The PDK used here is ASAP7 with modified .lib files: the timing, capacitance and power values were changed, while the .lef, .gds and wire RC files are unchanged. All results below are for the modified .lib, and differ from what the original PDK gives.

--- src/rtl/fetch_unit_if.sv ---
// Fetch-stage bus bundle: instruction memory read port, redirect input from
// execute, and the valid/ready instruction stream to decode.
interface fetch_unit_if;
    logic [31:0] imem_addr;
    logic        imem_rd_en;
    logic [31:0] imem_instr;
    logic        redirect_valid;
    logic [31:0] redirect_pc;
    logic        out_valid;
    logic        out_ready;
    logic [31:0] out_instr;
    logic [31:0] out_pc;
    logic        misalign_err;

    modport master (
        output imem_addr, imem_rd_en, out_valid, out_instr, out_pc, misalign_err,
        input  imem_instr, redirect_valid, redirect_pc, out_ready
    );

    modport slave (
        input  imem_addr, imem_rd_en, out_valid, out_instr, out_pc, misalign_err,
        output imem_instr, redirect_valid, redirect_pc, out_ready
    );
endinterface

--- src/rtl/fetch_unit.sv ---
// Instruction fetch: PC register, zero-wait-state imem issue, skid FIFO of
// {pc, instr} toward decode, and flush-on-redirect from execute.
module fetch_unit #(
    parameter logic [31:0] RESET_PC   = 32'h0000_0000,
    parameter int          ADDR_W     = 10,
    parameter int          FIFO_DEPTH = 2
) (
    input  logic         clk,
    input  logic         rst,
    fetch_unit_if.master bus
);
    localparam int PW = $clog2(FIFO_DEPTH);
    localparam int CW = PW + 1;

    logic [31:0]                  fetch_pc;
    logic [FIFO_DEPTH-1:0][31:0]  fifo_instr;
    logic [FIFO_DEPTH-1:0][31:0]  fifo_pc;
    logic [PW-1:0]                rd_ptr;
    logic [PW-1:0]                wr_ptr;
    logic [CW-1:0]                count;
    logic                         misalign_q;

    logic pop;
    logic issue;

    // Redirect wins over everything: no pop and no issue in that cycle.
    assign pop   = bus.out_valid & bus.out_ready & ~bus.redirect_valid;
    assign issue = ~rst & ~bus.redirect_valid & ((count < CW'(FIFO_DEPTH)) | pop);

    assign bus.imem_rd_en   = issue;
    assign bus.imem_addr    = {{(32-ADDR_W){1'b0}}, fetch_pc[ADDR_W+1:2]};
    assign bus.out_valid    = (count != '0);
    assign bus.out_instr    = fifo_instr[rd_ptr];
    assign bus.out_pc       = fifo_pc[rd_ptr];
    assign bus.misalign_err = misalign_q;

    always_ff @(posedge clk) begin
        if (rst) begin
            fetch_pc   <= RESET_PC;
            fifo_instr <= '0;
            fifo_pc    <= '0;
            rd_ptr     <= '0;
            wr_ptr     <= '0;
            count      <= '0;
            misalign_q <= 1'b0;
        end else if (bus.redirect_valid) begin
            fetch_pc   <= {bus.redirect_pc[31:2], 2'b00};
            rd_ptr     <= '0;
            wr_ptr     <= '0;
            count      <= '0;
            misalign_q <= (bus.redirect_pc[1:0] != 2'b00);
        end else begin
            misalign_q <= 1'b0;
            // Memory returned the word at this edge, so capture it alongside its PC.
            if (issue) begin
                fifo_instr[wr_ptr] <= bus.imem_instr;
                fifo_pc[wr_ptr]    <= fetch_pc;
                wr_ptr             <= wr_ptr + PW'(1);
                fetch_pc           <= fetch_pc + 32'd4;
            end
            if (pop)
                rd_ptr <= rd_ptr + PW'(1);
            case ({issue, pop})
                2'b10:   count <= count + CW'(1);
                2'b01:   count <= count - CW'(1);
                default: count <= count;
            endcase
        end
    end
endmodule
--- src/flat_wrapper.sv ---
// flat-port wrapper written by rule: the top's interface ports become plain ports
module fetch_unit_flat 
#(
    parameter logic [31:0] RESET_PC   = 32'h0000_0000,
    parameter int          ADDR_W     = 10,
    parameter int          FIFO_DEPTH = 2
)
  (clk, rst, bus_imem_addr, bus_imem_rd_en, bus_out_valid, bus_out_instr, bus_out_pc, bus_misalign_err, bus_imem_instr, bus_redirect_valid, bus_redirect_pc, bus_out_ready);
  fetch_unit_if bus_i ();
  input  logic clk;
  input  logic rst;
  output wire logic [$bits(bus_i.imem_addr)-1:0] bus_imem_addr;
  output wire logic [$bits(bus_i.imem_rd_en)-1:0] bus_imem_rd_en;
  output wire logic [$bits(bus_i.out_valid)-1:0] bus_out_valid;
  output wire logic [$bits(bus_i.out_instr)-1:0] bus_out_instr;
  output wire logic [$bits(bus_i.out_pc)-1:0] bus_out_pc;
  output wire logic [$bits(bus_i.misalign_err)-1:0] bus_misalign_err;
  input wire logic [$bits(bus_i.imem_instr)-1:0] bus_imem_instr;
  input wire logic [$bits(bus_i.redirect_valid)-1:0] bus_redirect_valid;
  input wire logic [$bits(bus_i.redirect_pc)-1:0] bus_redirect_pc;
  input wire logic [$bits(bus_i.out_ready)-1:0] bus_out_ready;
  assign bus_imem_addr = bus_i.imem_addr;
  assign bus_imem_rd_en = bus_i.imem_rd_en;
  assign bus_out_valid = bus_i.out_valid;
  assign bus_out_instr = bus_i.out_instr;
  assign bus_out_pc = bus_i.out_pc;
  assign bus_misalign_err = bus_i.misalign_err;
  assign bus_i.imem_instr = bus_imem_instr;
  assign bus_i.redirect_valid = bus_redirect_valid;
  assign bus_i.redirect_pc = bus_redirect_pc;
  assign bus_i.out_ready = bus_out_ready;
  fetch_unit #(.RESET_PC(RESET_PC), .ADDR_W(ADDR_W), .FIFO_DEPTH(FIFO_DEPTH)) u_core (.clk(clk), .rst(rst), .bus(bus_i));
endmodule
--- config.mk ---
export PLATFORM = asap7
export DESIGN_NAME = fetch_unit_flat
export DESIGN_NICKNAME = d
export VERILOG_FILES = /design/src/rtl/fetch_unit_if.sv /design/src/rtl/fetch_unit.sv /design/src/flat_wrapper.sv
export SDC_FILE = /design/constraint.sdc
export NUM_CORES = 1
export LEC_CHECK = 0
export BC_NLDM_LIB_FILES = /design/modified/asap7sc7p5t_AO_RVT_FF_nldm_211120.lib /design/modified/asap7sc7p5t_INVBUF_RVT_FF_nldm_220122.lib /design/modified/asap7sc7p5t_OA_RVT_FF_nldm_211120.lib /design/modified/asap7sc7p5t_SIMPLE_RVT_FF_nldm_211120.lib /design/modified/asap7sc7p5t_SEQ_RVT_FF_nldm_220123.lib
export BUFFER_PORTS_ARGS = -buffer_cell BUFx3_ASAP7_75t_R
export CORE_MARGIN = 1
export CORE_UTILIZATION = 35
export CORNER = BC
export DETAILED_ROUTE_END_ITERATION = 16
export SLEW_MARGIN = 20
export SYNTH_ARGS = -nofsm -noshare
export SYNTH_HDL_FRONTEND = slang
export SYNTH_SLANG_ARGS = --single-unit
export TNS_END_PERCENT = 20
--- constraint.sdc ---
# times in ps, capacitances in fF
create_clock -name clk -period 500 [get_ports clk]
set_clock_uncertainty 15 [all_clocks]
set_input_delay 50 -clock clk [delete_from_list [all_inputs] [get_ports clk]]
set_output_delay 50 -clock clk [all_outputs]
set_load 1 [all_outputs]
--- asap7_excerpts/config.mk ---
# Excerpt of asap7/config.mk
# The design's config.mk overrides what is set with ?=.
export DONT_USE_CELLS          = *x1p*_ASAP7* *xp*_ASAP7*
export DONT_USE_CELLS          += SDF* ICG*
export IO_PLACER_H             ?= M4
export IO_PLACER_V             ?= M5
export PLACE_DENSITY ?= 0.60
export MIN_ROUTING_LAYER       ?= M2
export MIN_CLK_ROUTING_LAYER   ?= M4
export MAX_ROUTING_LAYER       ?= M7
--- asap7_excerpts/tech.lef ---
# Excerpt of asap7/lef/asap7_tech_1x_201209.lef
LAYER M1
  TYPE ROUTING ;
  DIRECTION VERTICAL ;
  PITCH 0.036 ;
  WIDTH 0.018 ;
END M1
LAYER M2
  TYPE ROUTING ;
  DIRECTION HORIZONTAL ;
  WIDTH 0.018 ;
  PITCH 0.045 0.036 ;
END M2
LAYER M3
  TYPE ROUTING ;
  DIRECTION VERTICAL ;
  PITCH 0.036 ;
  WIDTH 0.018 ;
END M3
LAYER M4
  TYPE ROUTING ;
  DIRECTION HORIZONTAL ;
  PITCH 0.048 ;
  WIDTH 0.024 ;
END M4
LAYER M5
  TYPE ROUTING ;
  DIRECTION VERTICAL ;
  PITCH 0.048 ;
  WIDTH 0.024 ;
END M5
LAYER M6
  TYPE ROUTING ;
  DIRECTION HORIZONTAL ;
  PITCH 0.064 ;
  WIDTH 0.032 ;
END M6
LAYER M7
  TYPE ROUTING ;
  DIRECTION VERTICAL ;
  PITCH 0.064 ;
  WIDTH 0.032 ;
  TYPE ROUTING ;
  DIRECTION VERTICAL ;
END M7
# Excerpt of asap7/lef/asap7sc7p5t_28_R_1x_220121a.lef
SITE asap7sc7p5t
  CLASS CORE ;
  SIZE 0.054 BY 0.270 ;
END asap7sc7p5t
--- asap7_excerpts/setRC.tcl ---
# Excerpt of asap7/setRC.tcl
# Resistance in kohm and capacitance in fF, per um of wire. Final timing uses extracted values instead.
set_layer_rc -layer M2 -resistance 4.62311E-02 -capacitance 1.84542E-01
set_layer_rc -layer M3 -resistance 3.63251E-02 -capacitance 1.53955E-01
set_layer_rc -layer M4 -resistance 2.03083E-02 -capacitance 1.89434E-01
set_layer_rc -layer M5 -resistance 1.93005E-02 -capacitance 1.71593E-01
set_layer_rc -layer M6 -resistance 1.18619E-02 -capacitance 1.76146E-01
set_layer_rc -layer M7 -resistance 1.25311E-02 -capacitance 1.47030E-01
set_wire_rc -signal -resistance 3.23151E-02 -capacitance 1.73323E-01
set_wire_rc -clock -resistance 5.13971E-02 -capacitance 1.44549E-01
--- asap7_excerpts/modified/cells.lib ---
/* Modified .lib (not the original ASAP7 values) */
/* An excerpt, not the whole library; the values are the modified ones that the flow read. It holds,
   for a selection of cell families, the type with the most total area after synthesis of the first
   run. It also covers part of the worst setup path after layout of the first run. Some of that
   path's arcs have their delay table, with only the index points near the path's slews and loads.
   Where several tables fit an arc's edges, the slowest sets its delay; tables that set no delay on
   this path are left out. The other tables are samples, cut to their first index points. All files
   have the units and conditions of the first. Other cells, attributes and tables are omitted. */
/* /design/modified/asap7sc7p5t_AO_RVT_FF_nldm_211120.lib (modified) */
library (asap7sc7p5t_AO_RVT_FF_nldm_211120) {
  delay_model : table_lookup;
  capacitive_load_unit (1,ff);
  leakage_power_unit : "1pW";
  time_unit : "1ps";
  voltage_unit : "1V";
  input_threshold_pct_fall : 50;
  input_threshold_pct_rise : 50;
  nom_voltage : 0.77;
  output_threshold_pct_fall : 50;
  output_threshold_pct_rise : 50;
  slew_lower_threshold_pct_fall : 10;
  slew_lower_threshold_pct_rise : 10;
  slew_upper_threshold_pct_fall : 90;
  slew_upper_threshold_pct_rise : 90;
  lu_table_template (delay_template_7x7_x1) {
    variable_1 : input_net_transition;
    variable_2 : total_output_net_capacitance;
  }
  cell (AO21x1_ASAP7_75t_R) {
    area : 0.08748;
    leakage_power () {
      value : 149.267;
    }
    pin (Y) {
      direction : output;
      function : "(A1 * A2) + (B)";
      max_capacitance : 46.08;
      timing () {
        related_pin : "A1";
        timing_sense : positive_unate;
        timing_type : combinational;
        cell_rise (delay_template_7x7_x1) {
          index_1 ("5, 10, 20");
          index_2 ("0.72, 1.44");
          values ( \
            "13.9052, 16.4704", \
            "14.8953, 17.4647", \
            "16.5346, 19.151" \
          );
        }
      }
    }
    pin (A1) {
      direction : input;
      capacitance : 0.713009;
    }
    pin (A2) {
      direction : input;
      capacitance : 0.729299;
    }
    pin (B) {
      direction : input;
      capacitance : 0.729632;
    }
  }
}
/* /design/modified/asap7sc7p5t_INVBUF_RVT_FF_nldm_220122.lib (modified) */
library (asap7sc7p5t_INVBUF_RVT_FF_nldm_211120) {
  lu_table_template (delay_template_7x7_x1) {
    variable_1 : input_net_transition;
    variable_2 : total_output_net_capacitance;
  }
  cell (BUFx2_ASAP7_75t_R) {
    area : 0.0729;
    leakage_power () {
      value : 143.515;
    }
    pin (Y) {
      direction : output;
      function : "A";
      max_capacitance : 92.16;
    }
    pin (A) {
      direction : input;
      capacitance : 0.461634;
    }
  }
  cell (BUFx3_ASAP7_75t_R) {
    area : 0.08748;
    pin (Y) {
      direction : output;
      function : "A";
      max_capacitance : 92.16;
      timing () {
        related_pin : "A";
        timing_sense : positive_unate;
        timing_type : combinational;
        cell_rise (delay_template_7x7_x1) {
          index_1 ("5, 10");
          index_2 ("1.44, 2.88");
          values ( \
            "8.93131, 10.2184", \
            "10.1084, 11.3788" \
          );
        }
      }
    }
    pin (A) {
      direction : input;
      capacitance : 0.55481;
    }
  }
  cell (INVx1_ASAP7_75t_R) {
    area : 0.04374;
    leakage_power () {
      value : 56.7522;
    }
    pin (Y) {
      direction : output;
      function : "!A";
      max_capacitance : 46.08;
      timing () {
        related_pin : "A";
        timing_sense : negative_unate;
        timing_type : combinational;
        cell_rise (delay_template_7x7_x1) {
          index_1 ("5, 10, 20");
          index_2 ("0.72, 1.44");
          values ( \
            "4.22141, 5.82654", \
            "5.42272, 7.19338", \
            "7.1228, 9.47477" \
          );
        }
      }
    }
    pin (A) {
      direction : input;
      capacitance : 0.540136;
    }
  }
}
/* /design/modified/asap7sc7p5t_OA_RVT_FF_nldm_211120.lib (modified) */
library (asap7sc7p5t_OA_RVT_FF_nldm_211120) {
  lu_table_template (delay_template_7x7_x1) {
    variable_1 : input_net_transition;
    variable_2 : total_output_net_capacitance;
  }
  power_lut_template (power_template_7x7_x1) {
    variable_1 : input_transition_time;
    variable_2 : total_output_net_capacitance;
  }
  cell (OA211x2_ASAP7_75t_R) {
    area : 0.11664;
    leakage_power () {
      value : 194.47;
    }
    pin (Y) {
      direction : output;
      function : "(A1 * B * C) + (A2 * B * C)";
      max_capacitance : 92.16;
      internal_power () {
        related_pin : "C";
        when : "(!A1 * A2 * B)";
        rise_power (power_template_7x7_x1) {
          index_1 ("5, 10, 20");
          index_2 ("1.44, 2.88");
          values ( \
            "0.22494, 0.23082", \
            "0.222854, 0.228535", \
            "0.220265, 0.225065" \
          );
        }
      }
    }
    pin (A1) {
      direction : input;
      capacitance : 0.508696;
    }
    pin (A2) {
      direction : input;
      capacitance : 0.536194;
    }
    pin (B) {
      direction : input;
      capacitance : 0.410796;
    }
    pin (C) {
      direction : input;
      capacitance : 0.420425;
    }
  }
  cell (OA21x2_ASAP7_75t_R) {
    area : 0.10206;
    pin (Y) {
      direction : output;
      function : "(A1 * B) + (A2 * B)";
      max_capacitance : 92.16;
      timing () {
        related_pin : "B";
        timing_sense : positive_unate;
        timing_type : combinational;
        when : "(A1 * !A2)";
        cell_rise (delay_template_7x7_x1) {
          index_1 ("10, 20, 40, 80");
          index_2 ("1.44, 2.88");
          values ( \
            "13.5396, 15.5535", \
            "14.956, 16.9671", \
            "17.1533, 19.2168", \
            "20.3157, 22.4208" \
          );
        }
      }
    }
    pin (A1) {
      direction : input;
      capacitance : 0.581256;
    }
    pin (A2) {
      direction : input;
      capacitance : 0.609581;
    }
    pin (B) {
      direction : input;
      capacitance : 0.598142;
    }
  }
}
/* /design/modified/asap7sc7p5t_SIMPLE_RVT_FF_nldm_211120.lib (modified) */
library (asap7sc7p5t_SIMPLE_RVT_FF_nldm_250407) {
  lu_table_template (delay_template_7x7) {
    variable_1 : input_net_transition;
    variable_2 : total_output_net_capacitance;
  }
  power_lut_template (power_template_7x7) {
    variable_1 : input_transition_time;
    variable_2 : total_output_net_capacitance;
  }
  cell (AND3x1_ASAP7_75t_R) {
    area : 0.08748;
    cell_leakage_power : 70.2857;
    leakage_power () {
      value : 70.2857;
    }
    pin (Y) {
      direction : output;
      function : "(A * B * C)";
      max_capacitance : 46.08;
      timing () {
        related_pin : "A";
        timing_sense : positive_unate;
        timing_type : combinational;
        cell_rise (delay_template_7x7) {
          index_1 ("5, 10, 20");
          index_2 ("0.72, 1.44, 2.88");
          values ( \
            "12.1861, 14.1667, 17.5486", \
            "13.1577, 15.1272, 18.5039", \
            "15.0834, 17.0633, 20.4506" \
          );
        }
      }
    }
    pin (A) {
      direction : input;
      capacitance : 0.653322;
    }
    pin (B) {
      direction : input;
      capacitance : 0.612447;
    }
    pin (C) {
      direction : input;
      capacitance : 0.645417;
    }
  }
  cell (NAND2x1_ASAP7_75t_R) {
    area : 0.08748;
    cell_leakage_power : 60.6089;
    leakage_power () {
      value : 60.6089;
    }
    pin (Y) {
      direction : output;
      function : "(!A) + (!B)";
      max_capacitance : 46.08;
      timing () {
        related_pin : "A";
        timing_sense : negative_unate;
        timing_type : combinational;
        cell_rise (delay_template_7x7) {
          index_1 ("80, 160");
          index_2 ("0.72, 1.44");
          values ( \
            "23.3059, 27.4672", \
            "32.8832, 38.4059" \
          );
        }
      }
      internal_power () {
        related_pin : "B";
        rise_power (power_template_7x7) {
          index_1 ("5, 10");
          index_2 ("0.72, 1.44, 2.88");
          values ( \
            "0.31597, 0.345458, 0.372438", \
            "0.288184, 0.313767, 0.343524" \
          );
        }
      }
    }
    pin (A) {
      direction : input;
      capacitance : 1.23004;
    }
    pin (B) {
      direction : input;
      capacitance : 1.23183;
    }
  }
  cell (NOR2x1_ASAP7_75t_R) {
    area : 0.08748;
    cell_leakage_power : 38.5332;
    leakage_power () {
      value : 38.5332;
    }
    pin (Y) {
      direction : output;
      function : "(!A * !B)";
      max_capacitance : 46.08;
      timing () {
        related_pin : "A";
        timing_sense : negative_unate;
        timing_type : combinational;
        cell_rise (delay_template_7x7) {
          index_1 ("5, 10, 20");
          index_2 ("0.72, 1.44");
          values ( \
            "5.90341, 7.54702", \
            "6.96379, 8.65986", \
            "8.3299, 10.3521" \
          );
        }
      }
    }
    pin (A) {
      direction : input;
      capacitance : 1.06765;
    }
    pin (B) {
      direction : input;
      capacitance : 1.08211;
    }
  }
  cell (OR3x1_ASAP7_75t_R) {
    area : 0.08748;
    cell_leakage_power : 85.1838;
    leakage_power () {
      value : 85.1838;
    }
    pin (Y) {
      direction : output;
      function : "(A) + (B) + (C)";
      max_capacitance : 46.08;
      timing () {
        related_pin : "A";
        timing_sense : positive_unate;
        timing_type : combinational;
        cell_rise (delay_template_7x7) {
          index_1 ("5, 10, 20");
          index_2 ("0.72, 1.44");
          values ( \
            "10.385, 12.5487", \
            "11.8479, 14.0144", \
            "13.8461, 16.0439" \
          );
        }
      }
    }
    pin (A) {
      direction : input;
      capacitance : 0.53603;
    }
    pin (B) {
      direction : input;
      capacitance : 0.502813;
    }
    pin (C) {
      direction : input;
      capacitance : 0.52994;
    }
  }
  cell (TIELOx1_ASAP7_75t_R) {
    area : 0.04374;
    cell_leakage_power : 2.54347;
    leakage_power () {
      value : 2.54347;
    }
    pin (L) {
      direction : output;
      function : "0";
    }
  }
  cell (XNOR2x2_ASAP7_75t_R) {
    area : 0.16038;
    cell_leakage_power : 192.956;
    leakage_power () {
      value : 192.956;
    }
    pin (Y) {
      direction : output;
      function : "(A * B) + (!A * !B)";
      max_capacitance : 92.16;
      timing () {
        related_pin : "A";
        timing_sense : non_unate;
        timing_type : combinational;
        cell_rise (delay_template_7x7) {
          index_1 ("5, 10, 20");
          index_2 ("1.44, 2.88, 5.76");
          values ( \
            "25.0897, 27.8333, 32.7589", \
            "26.4877, 29.2378, 34.1585", \
            "28.9346, 31.6812, 36.6146" \
          );
        }
      }
    }
    pin (A) {
      direction : input;
      capacitance : 0.822502;
    }
    pin (B) {
      direction : input;
      capacitance : 0.770898;
    }
  }
}
/* /design/modified/asap7sc7p5t_SEQ_RVT_FF_nldm_220123.lib (modified) */
library (asap7sc7p5t_SEQ_RVT_FF_nldm_220123) {
  lu_table_template (delay_template_7x7) {
    variable_1 : input_net_transition;
    variable_2 : total_output_net_capacitance;
  }
  power_lut_template (passive_power_template_7x1) {
    variable_1 : input_transition_time;
  }
  cell (DFFHQNx1_ASAP7_75t_R) {
    area : 0.2916;
    leakage_power () {
      value : 167.275;
    }
    pin (QN) {
      direction : output;
      function : "IQN";
      max_capacitance : 46.08;
    }
    pin (CLK) {
      direction : input;
      capacitance : 0.54811;
      internal_power () {
        when : "(!D * !QN)";
        fall_power (passive_power_template_7x1) {
          index_1 ("5, 10");
          values ( \
            "0.883225, 0.876096" \
          );
        }
      }
    }
    pin (D) {
      direction : input;
      capacitance : 0.652417;
    }
    ff (IQN,IQNN) {
      clocked_on : "CLK";
      next_state : "!D";
    }
  }
  cell (DFFHQNx3_ASAP7_75t_R) {
    area : 0.32076;
    pin (QN) {
      direction : output;
      function : "IQN";
      max_capacitance : 92.16;
      timing () {
        related_pin : "CLK";
        timing_sense : non_unate;
        timing_type : rising_edge;
        cell_fall (delay_template_7x7) {
          index_1 ("5, 10, 20");
          index_2 ("23.04, 46.08");
          values ( \
            "89.8193, 114.589", \
            "91.6665, 116.44", \
            "94.9177, 119.709" \
          );
        }
      }
    }
    pin (CLK) {
      direction : input;
      capacitance : 0.548283;
    }
    pin (D) {
      direction : input;
      capacitance : 0.652723;
    }
    ff (IQN,IQNN) {
      clocked_on : "CLK";
      next_state : "!D";
    }
  }
}
# results with the modified .lib
# The excerpt's cells in the synthesized netlist of the first run

Cells by type:

| library cell     | count | area (um2) |
|---|---|---|
| DFFHQNx1         | 159   | 46.364 |
| OA211x2          | 134   | 15.630 |
| NAND2x1          | 155   | 13.559 |
| OA21x2           | 84    | 8.573 |
| BUFx2            | 112   | 8.165 |
| OR3x1            | 61    | 5.336 |
| INVx1            | 99    | 4.330 |
| NOR2x1           | 25    | 2.187 |
| AO21x1           | 12    | 1.050 |
| AND3x1           | 10    | 0.875 |
| XNOR2x2          | 4     | 0.642 |
| BUFx3            | 2     | 0.175 |
| TIELOx1          | 1     | 0.044 |
| other types (20) | 81    | 9.462 |
| total            | 939   | 116.392 |

# Slew, load and delay along the final worst setup path of the first run

Loads are pin plus wire capacitance. Wire resistance can move a delay away from a plain table lookup.

Path kind: register -> output
Launch clock arrival: 43.4 ps

Arcs:

| library cell | pins      | transitions  | wire delay to the input (ps) | input transition (ps) | fanout | load capacitance (fF) | arc delay (ps) |
|---|---|---|---|---|---|---|---|
| DFFHQNx3     | CLK to QN | rise to fall | 0.0                          | 10.0                  | 42     | 43.60                 | 105.1 |
| BUFx6f       | A to Y    | fall to fall | 5.0                          | 123.2                 | 62     | 65.44                 | 29.5 |
| NAND2x1      | A to Y    | fall to rise | 45.5                         | 144.9                 | 1      | 0.64                  | 30.5 |
| OA21x2       | B to Y    | rise to rise | 0.0                          | 30.4                  | 1      | 0.71                  | 15.1 |
| BUFx3        | A to Y    | rise to rise | 0.1                          | 8.0                   | 1      | 1.17                  | 9.4 |

Arrival: 283.7 ps
Data required time: 435.0 ps
Slack: 151.3 ps

# results with the modified .lib
==> results.toml, run 1 <==
[cts]
htreeDepth = 4
postCtsResizedCells = 0
cts-root-buf = "BUFx4"
clkTransAtPathRegs_ps = 10
clock_latency_ps = 46
cts_setup_buffers = 0
cts_hold_buf = 22
cts_tree = "built"
cts_max_path_buffers = 2
cts.sinks = 159
numCtsBuffers = 17

[floorplan]
die_w_um = 20.2
core-area_um2 = 329
num_rows = 67
ios = 167
die_area_um2 = 409
initial_core_util_pct = 35.4
die_y_um = 20.2

[finish]
final_cell_area_um2 = 136
area_growth_pct = 17.2
fill_cells = 1618
antenna_cells = 0
post-route-util_pct = 41.4
drive_above_1_share_pct = 43.6
nNetsFinal = 1125

[global_route]
grt_usage_pct = 7.51
grt_max_degree = 95
overflow = 0
grt_pass1_wl_um = 3950
grt_pass1_vias = 7521

[timing]
finalSetupViolations = 0
finalSetupTns_ps = 0
finalCritPeriodShare_pct = 69.7
finalHoldViolations = 0
slew_violations = 0
fin_crit_ps = 349
max_clock_freq_mhz = 2870
maxSlewHeadroom_pct = 41.0
rsz0062_at_grt = "no"
worst_pin_slew_ps = 189

[critical_path]
crit_required_ps = 435
path_class = "reg -> out"
cp_num_buf_inv = 2
worst-path-max-fanout = 62
cp_slowest_stage_delay_ps = 105
worst_setup_path_start_kind = "register"
cp_slowest_cell = "DFFHQNx3"
end_kind = "primary output"
crit_chain = "BUFx6f -> NAND2x1 -> OA21x2 -> BUFx3"
arrival_ps = 284
cp_top_family = "flip-flops"

[synth]
synth_comb_area_leader = "compound AO/OA/AOI/OAI gates"
synth_area_um2 = 116
synthArstFlopShare_pct = 0
synth_compound_area_share_pct = 25.8
synth_xor_area_share_pct = 0.839
synth_fa_ha_area_share_pct = 0
synth_top_flop_cell = "DFFHQNx1"
yosys.cell_types.count = 33
syn_inst = 939
yosysSeqAreaShare_pct = 39.8
syn_avg_cell_area_um2 = 0.124
post_synth_and_or_nand_nor_area_fraction_pct = 22.2
synth-seq-cells = 159
yosysWarningCount = 1

[drt]
via_count = 8550
routed_via_density = 7.10
wire_per_inst_um = 2.14
wirelength_um = 2580
dr.pass1.iters = 4
drcViolationCount = 0
ant_nets = 0
drt_iter0_drc = 189

[power_and_ir_drop]
p_comb_share_pct = 14.8
clockPowerShare_pct = 35.8
ir_drop_uv = 3020
leakage_nw = 119
power_density_nw_per_um2 = 9540
seqPwrFrac_pct = 49.4
p_sw_share_pct = 25.3
p_sw_mw = 0.330
internal_power_mw = 0.972

[job]
max_cap_violations = 0

[status]
status = "complete, no violations"

[placed_design]
io_buffers = 142
gp_congestion = 0.530
dp_hpwl_um = 1690
postPlaceCellArea_um2 = 126

[worst_hold_path]
hold_path_class = "in -> reg"
[sequential cells by signal, summed over array words and instances (netlist names)]
name                     count
u_core.fifo_instr           64
u_core.fifo_pc              60
u_core.wr_ptr                1
u_core.bus.misalign_err      1
u_core.rd_ptr                1
u_core.fetch_pc             30
u_core.count                 2
[kinds of logic (layout without fill, tap and decap cells)]
kind of cell,after synthesis,after routing
AND/OR/NAND/NOR,288,288
flip-flops,159,159
other,1,24
buffers and inverters,217,325
AO/OA/AOI/OAI,268,268
XOR/XNOR,6,6
[path summary, 6_finish.rpt]
check / start / endpoint / slack [ps] / cells after the start
setup reg to reg: u_core.wr_ptr / u_core.fifo_pc[49] / 219 / 4
hold / removal: bus_imem_instr[31] / u_core.fifo_instr[31] / 3 / 2
setup / recovery: u_core.rd_ptr / bus_out_instr[17] / 151 / 4
hold reg to reg: u_core.fifo_instr[47] / u_core.fifo_instr[47] / 34 / 2
[worst reg2reg max path: stages (launching register included)]
cell and delay [ps]:
DFFHQNx1 97, BUFx3 39, OR2x2 63, NAND2x1 39, OA211x2 18
[layout by cell type (no fill, tap or decap), types with 24 or more instances in the layout]
cell type,n
DFFHQNx1,158
BUFx3,149
BUFx2,41
OA21x2,84
TIELOx1,24
NOR2x1,25
OR3x1,60
INVx1,99
NAND2x1,154
OA211x2,134
[Yosys cell counts, types with 10 or more instances]
cell	instances	share of area, %
DFFHQNx1	159	40
NAND2x1	155	12
OA211x2	134	13
BUFx2	112	7.0
INVx1	99	3.7
OA21x2	84	7.4
OR3x1	61	4.6
NOR2x1	25	1.9
OR4x1	14	1.2
AO21x1	12	0.90
AND3x1	10	0.75
OAI21x1	10	1.0
[routing by layer]
layer,global-route usage [%],vias to the layer above,routed length [um]
M7,0,-,0
M6,0,0,0
M5,2.04,0,87
M4,2.63,100,227
M3,13.4,460,1140
M2,18.8,4614,1120
M1,-,3376,-
[power by group through the flow]
stage	sequential (mW)	clock [mW]	combinational, mW
floorplan	0.653	0	0.140
global placement	0.660	0	0.186
detailed placement	0.660	0	0.186
CTS	0.644	0.470	0.191
global route	0.645	0.485	0.203
finish	0.644	0.466	0.193
[layout make-up]
cell class	count	area (um^2)	share of cell area (%)
multi-input cells	562	56.9	41.7
clock inverters	15	3.95	2.90
tie cells	24	1.05	0.769
clock buffers	17	3.37	2.47
flip-flops and latches	159	46.4	34.0
inverters	100	4.39	3.22
repair buffers	193	16.5	12.1
well taps	134	3.91	2.86
[metrics by stage]
stage | total power, mW | instances | setup slack (ps) | hold slack, ps
after floorplan | 0.793 | 962 | 264 | 33.0
after global placement | 0.846 | 1131 | 208 | 33.7
after detailed placement | 0.846 | 1131 | 206 | 33.7
after CTS | 1.31 | 1185 | 178 | 0.0295
after global routing | 1.33 | 1204 | 142 | 0.112
final | 1.30 | 1204 | 151 | 3.29
Note: power is estimated with default switching activity, not from simulation.
==> inputs of run 2 (changes only) <==
==> constraint.sdc (replaced) <==
# times in ps, capacitances in fF
create_clock -name clk -period 310 [get_ports clk]
set_clock_uncertainty 15 [all_clocks]
set_input_delay 31 -clock clk [delete_from_list [all_inputs] [get_ports clk]]
set_output_delay 31 -clock clk [all_outputs]
set_load 1 [all_outputs]
# results with the modified .lib
==> run 2 against run 1 <==
Compared with the run above: hold slack got worse by 1.3 ps; sequential share of layout area fell by 2.4 points; first-iteration DRC count rose by 28%; largest power group unchanged; global-route usage rose by 0.44 points; setup slack got worse by 130 ps; highest routed layer unchanged; via count rose by 8.3%.
==> results.toml, run 2 (synthesis gave the netlist of run 1 again) <==
[timing]
slew_violations = 0
maxSlewHeadroom_pct = 58.3
finalSetupTns_ps = 0
fin_ws_ps = 25.7
whs_ps = 1.96
finalHoldViolations = 0
max_clock_freq_mhz = 3520
finalCritPeriodShare_pct = 91.7
fin_crit_ps = 284
worst_pin_slew_ps = 134
rsz0062_at_grt = "no"
finalSetupViolations = 0

[floorplan]
die_w_um = 20.2
die_y_um = 20.2
die_area_um2 = 409
initial_core_util_pct = 35.4
num_rows = 67
core-area_um2 = 329
ios = 167

[cts]
postCtsResizedCells = 0
cts_hold_buf = 155
cts.sinks = 159
clkTransAtPathRegs_ps = 11
clock_latency_ps = 46
cts-root-buf = "BUFx4"
cts_max_path_buffers = 2
cts_tree = "built"
numCtsBuffers = 17
cts_setup_buffers = 0
htreeDepth = 4

[finish]
largest_reg_flops = 64
multi_input_area_um2 = 56.9
drive_above_1_share_pct = 49.8
antenna_cells = 0
seqCellArea_um2 = 46.4
regMostFlops = "u_core.fifo_instr"
nNetsFinal = 1258
area_growth_pct = 26.2
final_cell_area_um2 = 147
layout_commonest_cell = "BUFx2"
reg_top3 = "u_core.fifo_instr x64, u_core.fifo_pc x60, u_core.fetch_pc x30"
fill_cells = 1709
mostFrequentLayoutCells = "165 x BUFx2, 158 x DFFHQNx1, 155 x BUFx3"

[placed_design]
dp_hpwl_um = 1780
pre_cts_ws_ps = 53.7
gp_congestion = 0.546
postPlaceCellArea_um2 = 127
io_buffers = 142

[global_route]
grt_pass1_vias = 8292
overflow = 0
grt_usage_pct = 7.95
grt_pass1_wl_um = 4220
grt_max_degree = 79

[worst_hold_path]
hold_path_class = "in -> reg"
hold_start = "bus_redirect_pc[18]"

[drt]
via_count = 9256
wirelength_um = 2710
drt_iter0_drc = 242
routed_via_density = 6.92
wl_m2_um = 1140
drcViolationCount = 0
m4_length_um = 273
wl_m3_um = 1220
ant_nets = 0
wire_per_inst_um = 2.03
dr.pass1.iters = 4

[critical_path]
worst-path-max-fanout = 24
crit_required_ps = 264
worst_setup_path_start_kind = "register"
end_kind = "primary output"
crit_start = "u_core.count[1]"
r2r-start = "u_core.count[1]"
path_class = "reg -> out"
arrival_ps = 238

[status]
status = "complete, no violations"

[power_and_ir_drop]
power_density_nw_per_um2 = 15800
leakage_nw = 133
power_mw = 2.33
ir_drop_uv = 5370

[job]
max_cap_violations = 0
run 2: area by class of cell:
class	count	area share, %
clock buffers	25	4.02
clock inverters	7	1.25
inverters	100	2.99
multi-input cells	562	38.7
flip-flops and latches	159	31.6
well taps	134	2.66
tie cells	24	0.714
repair buffers	326	18.1
run 2: final timing paths:
| path | to | slack [ps] | cells past startpoint |
|---|---|---|---|
| setup reg to reg | u_core.fifo_instr[13] | 42 | 8 |
| setup / recovery | bus_imem_rd_en | 26 | 5 |
| hold / removal | u_core.fetch_pc[18] | 2 | 4 |
| hold reg to reg | u_core.fifo_instr[53] | 34 | 2 |
run 2: worst max-delay path, cell delays in order (launching register included):
cell and delay [ps]:
DFFHQNx1 57, NOR2x1 22, OR3x2 44, INVx1 19
BUFx3 24, BUFx3 15
run 2: per-layer routing:
layer  GRT usage, %  vias to the layer above  part of all wire (%)
M1                -                     3642                     -
M2             19.6                     4947                    42
M3             14.5                      558                    45
M4             2.58                      109                    10
M5             2.31                        0                   3.3
M6                0                        0                     0
M7                0                        -                     0
run 2: stage by stage:
stage | utilization (%) | std cells
after floorplan | - | 962
after global placement | 38.6 | 1140
after detailed placement | 38.6 | 1140
after CTS | 44.4 | 1327
after global routing | 44.6 | 1337
final | 44.6 | 1337
run 2: power by group:
| group | internal, mW | leakage (nW) | total, mW | switching [mW] |
|---|---|---|---|---|
| clock network | 0.605 | 10.8 | 0.936 | 0.331 |
| logic | 0.214 | 93.5 | 0.354 | 0.141 |
| registers | 0.999 | 28.9 | 1.04 | 0.0388 |
| total | 1.82 | 133 | 2.33 | 0.510 |
==> inputs of run 3 (changes only) <==
--- a/config.mk
+++ b/config.mk
@@ -11,6 +11,7 @@
 export CORE_UTILIZATION = 35
 export CORNER = BC
 export DETAILED_ROUTE_END_ITERATION = 16
+export PLACE_DENSITY_LB_ADDON = 0.25
 export SLEW_MARGIN = 20
 export SYNTH_ARGS = -nofsm -noshare
 export SYNTH_HDL_FRONTEND = slang
# results with the modified .lib
==> run 3 against run 2 <==
Compared with the run above: cell count unchanged; hold slack improved by 0.72 ps; core utilization decreased by 0.17 points; critical path depth increased by 3; global-route usage increased by 0.10 points; clock power decreased by 4.5%; highest routed layer unchanged; die area unchanged; sequential share of layout area increased by 0.12 points; setup slack got worse by 10 ps.
==> results.toml, run 3 (synthesis gave the netlist of run 1 again) <==
[cts]
clock_latency_ps = 45
cts_hold_buf = 153
htreeDepth = 4
clkTransAtPathRegs_ps = 10
cts_setup_buffers = 0
cts_tree = "built"
cts.sinks = 159
cts-root-buf = "BUFx4"
cts_max_path_buffers = 2
numCtsBuffers = 17
postCtsResizedCells = 0

[drt]
ant_nets = 0
wirelength_um = 2730
m4_length_um = 227
wl_m2_um = 1160
wl_m3_um = 1270
drt_iter0_drc = 299
via_count = 9195
drcViolationCount = 0
routed_via_density = 6.88
dr.pass1.iters = 4
wire_per_inst_um = 2.04

[floorplan]
die_area_um2 = 409
die_y_um = 20.2
die_w_um = 20.2
ios = 167
initial_core_util_pct = 35.4
num_rows = 67
core-area_um2 = 329

[critical_path]
cp_slowest_cell = "DFFHQNx1"
worst-path-max-fanout = 62
arrival_ps = 312
crit_start = "u_core.count[1]"
end_kind = "register"
path_class = "reg -> reg"
crit_required_ps = 327
cp_slowest_stage_delay_ps = 57
worst_setup_path_start_kind = "register"
crit_chain = "NOR2x1 -> OR3x2 -> INVx1 -> NAND2x2 -> BUFx6f -> NAND2x1 -> OA211x2 -> BUFx2"
r2r-start = "u_core.count[1]"

[timing]
maxSlewHeadroom_pct = 50.3
finalSetupTns_ps = 0
max_clock_freq_mhz = 3390
finalHoldViolations = 0
finalCritPeriodShare_pct = 95.0
worst_pin_slew_ps = 159
fin_crit_ps = 295
slew_violations = 0
finalSetupViolations = 0
rsz0062_at_grt = "no"

[placed_design]
io_buffers = 142
gp_congestion = 0.558
dp_hpwl_um = 1790

[power_and_ir_drop]
ir_drop_uv = 4750
power_mw = 2.29
leakage_nw = 133
power_density_nw_per_um2 = 15600

[worst_hold_path]
hold_path_class = "in -> reg"
hold_start = "bus_imem_instr[1]"

[global_route]
grt_max_degree = 63
grt_pass1_wl_um = 4260
overflow = 0
grt_pass1_vias = 8493
grt_usage_pct = 8.06

[finish]
nNetsFinal = 1258
regMostFlops = "u_core.fifo_instr"
antenna_cells = 0
area_growth_pct = 25.8
mostFrequentLayoutCells = "163 x BUFx2, 159 x BUFx3, 158 x DFFHQNx1"
reg_top3 = "u_core.fifo_instr x64, u_core.fifo_pc x60, u_core.fetch_pc x30"
largest_reg_flops = 64
drive_above_1_share_pct = 49.8
layout_commonest_cell = "BUFx2"

[status]
status = "complete, no violations"

[job]
max_cap_violations = 0
[run 3: cell count changes in the layout (fill, tap and decap cells not counted), sizes merged]
| cell | delta |
|---|---|
| CKINVDC | -1 |
| INV | +2 |
| BUF | -1 |
[run 3: critical path: cells and delay by family, from the launching register on]
family	cells	cell delay, ps
AND/OR/NAND/NOR	4	101
buffers and inverters	3	41
AO/OA/AOI/OAI	1	18
flip-flops	1	57
[run 3: final timing paths]
| kind | depth (start not counted) | end | slack (ps) |
|---|---|---|---|
| setup reg to reg | 8 | u_core.fifo_instr[5] | 15 |
| hold / removal | 4 | u_core.fifo_instr[1] | 3 |
| setup / recovery | 8 | u_core.fifo_instr[5] | 15 |
| hold reg to reg | 2 | u_core.fifo_instr[42] | 34 |
[run 3: area by class of cell]
class                      instances  area (um^2)
tie                               24         1.05
clock inverter                     8         1.69
fill                            1716          183
sequential                       159         46.4
timing repair buffer             326         26.5
clock buffer                      24         5.53
inverter                         100         4.39
multi-input combinational        562         56.9
tap                              134         3.91
[run 3: metrics by stage]
step	instance area [um^2]	setup slack, ps	hold slack (ps)	util [%]	std cells
after floorplan	117	74.3	15.8	-	962
after global placement	127	55.6	26.3	38.7	1142
after detailed placement	127	52.3	26.4	38.7	1142
after CTS	146	31.9	0.0345	44.2	1327
after global routing	146	22.5	0.292	44.5	1337
final	146	15.4	2.68	44.5	1337
[run 3: where the power goes]
group / leakage (nW) / total (mW) / internal [mW] / switching (mW)
Combinational: 93.7 / 0.354 / 0.214 / 0.139
Clock: 10.2 / 0.894 / 0.567 / 0.328
Sequential: 28.9 / 1.04 / 0.998 / 0.0395
[run 3: routing by layer]
layer | share of wire [%] | track usage [%]
M2 | 42 | 19.6
M3 | 47 | 15.4
M4 | 8.3 | 2.44
M5 | 2.8 | 1.88
M6 | 0 | 0
M7 | 0 | 0
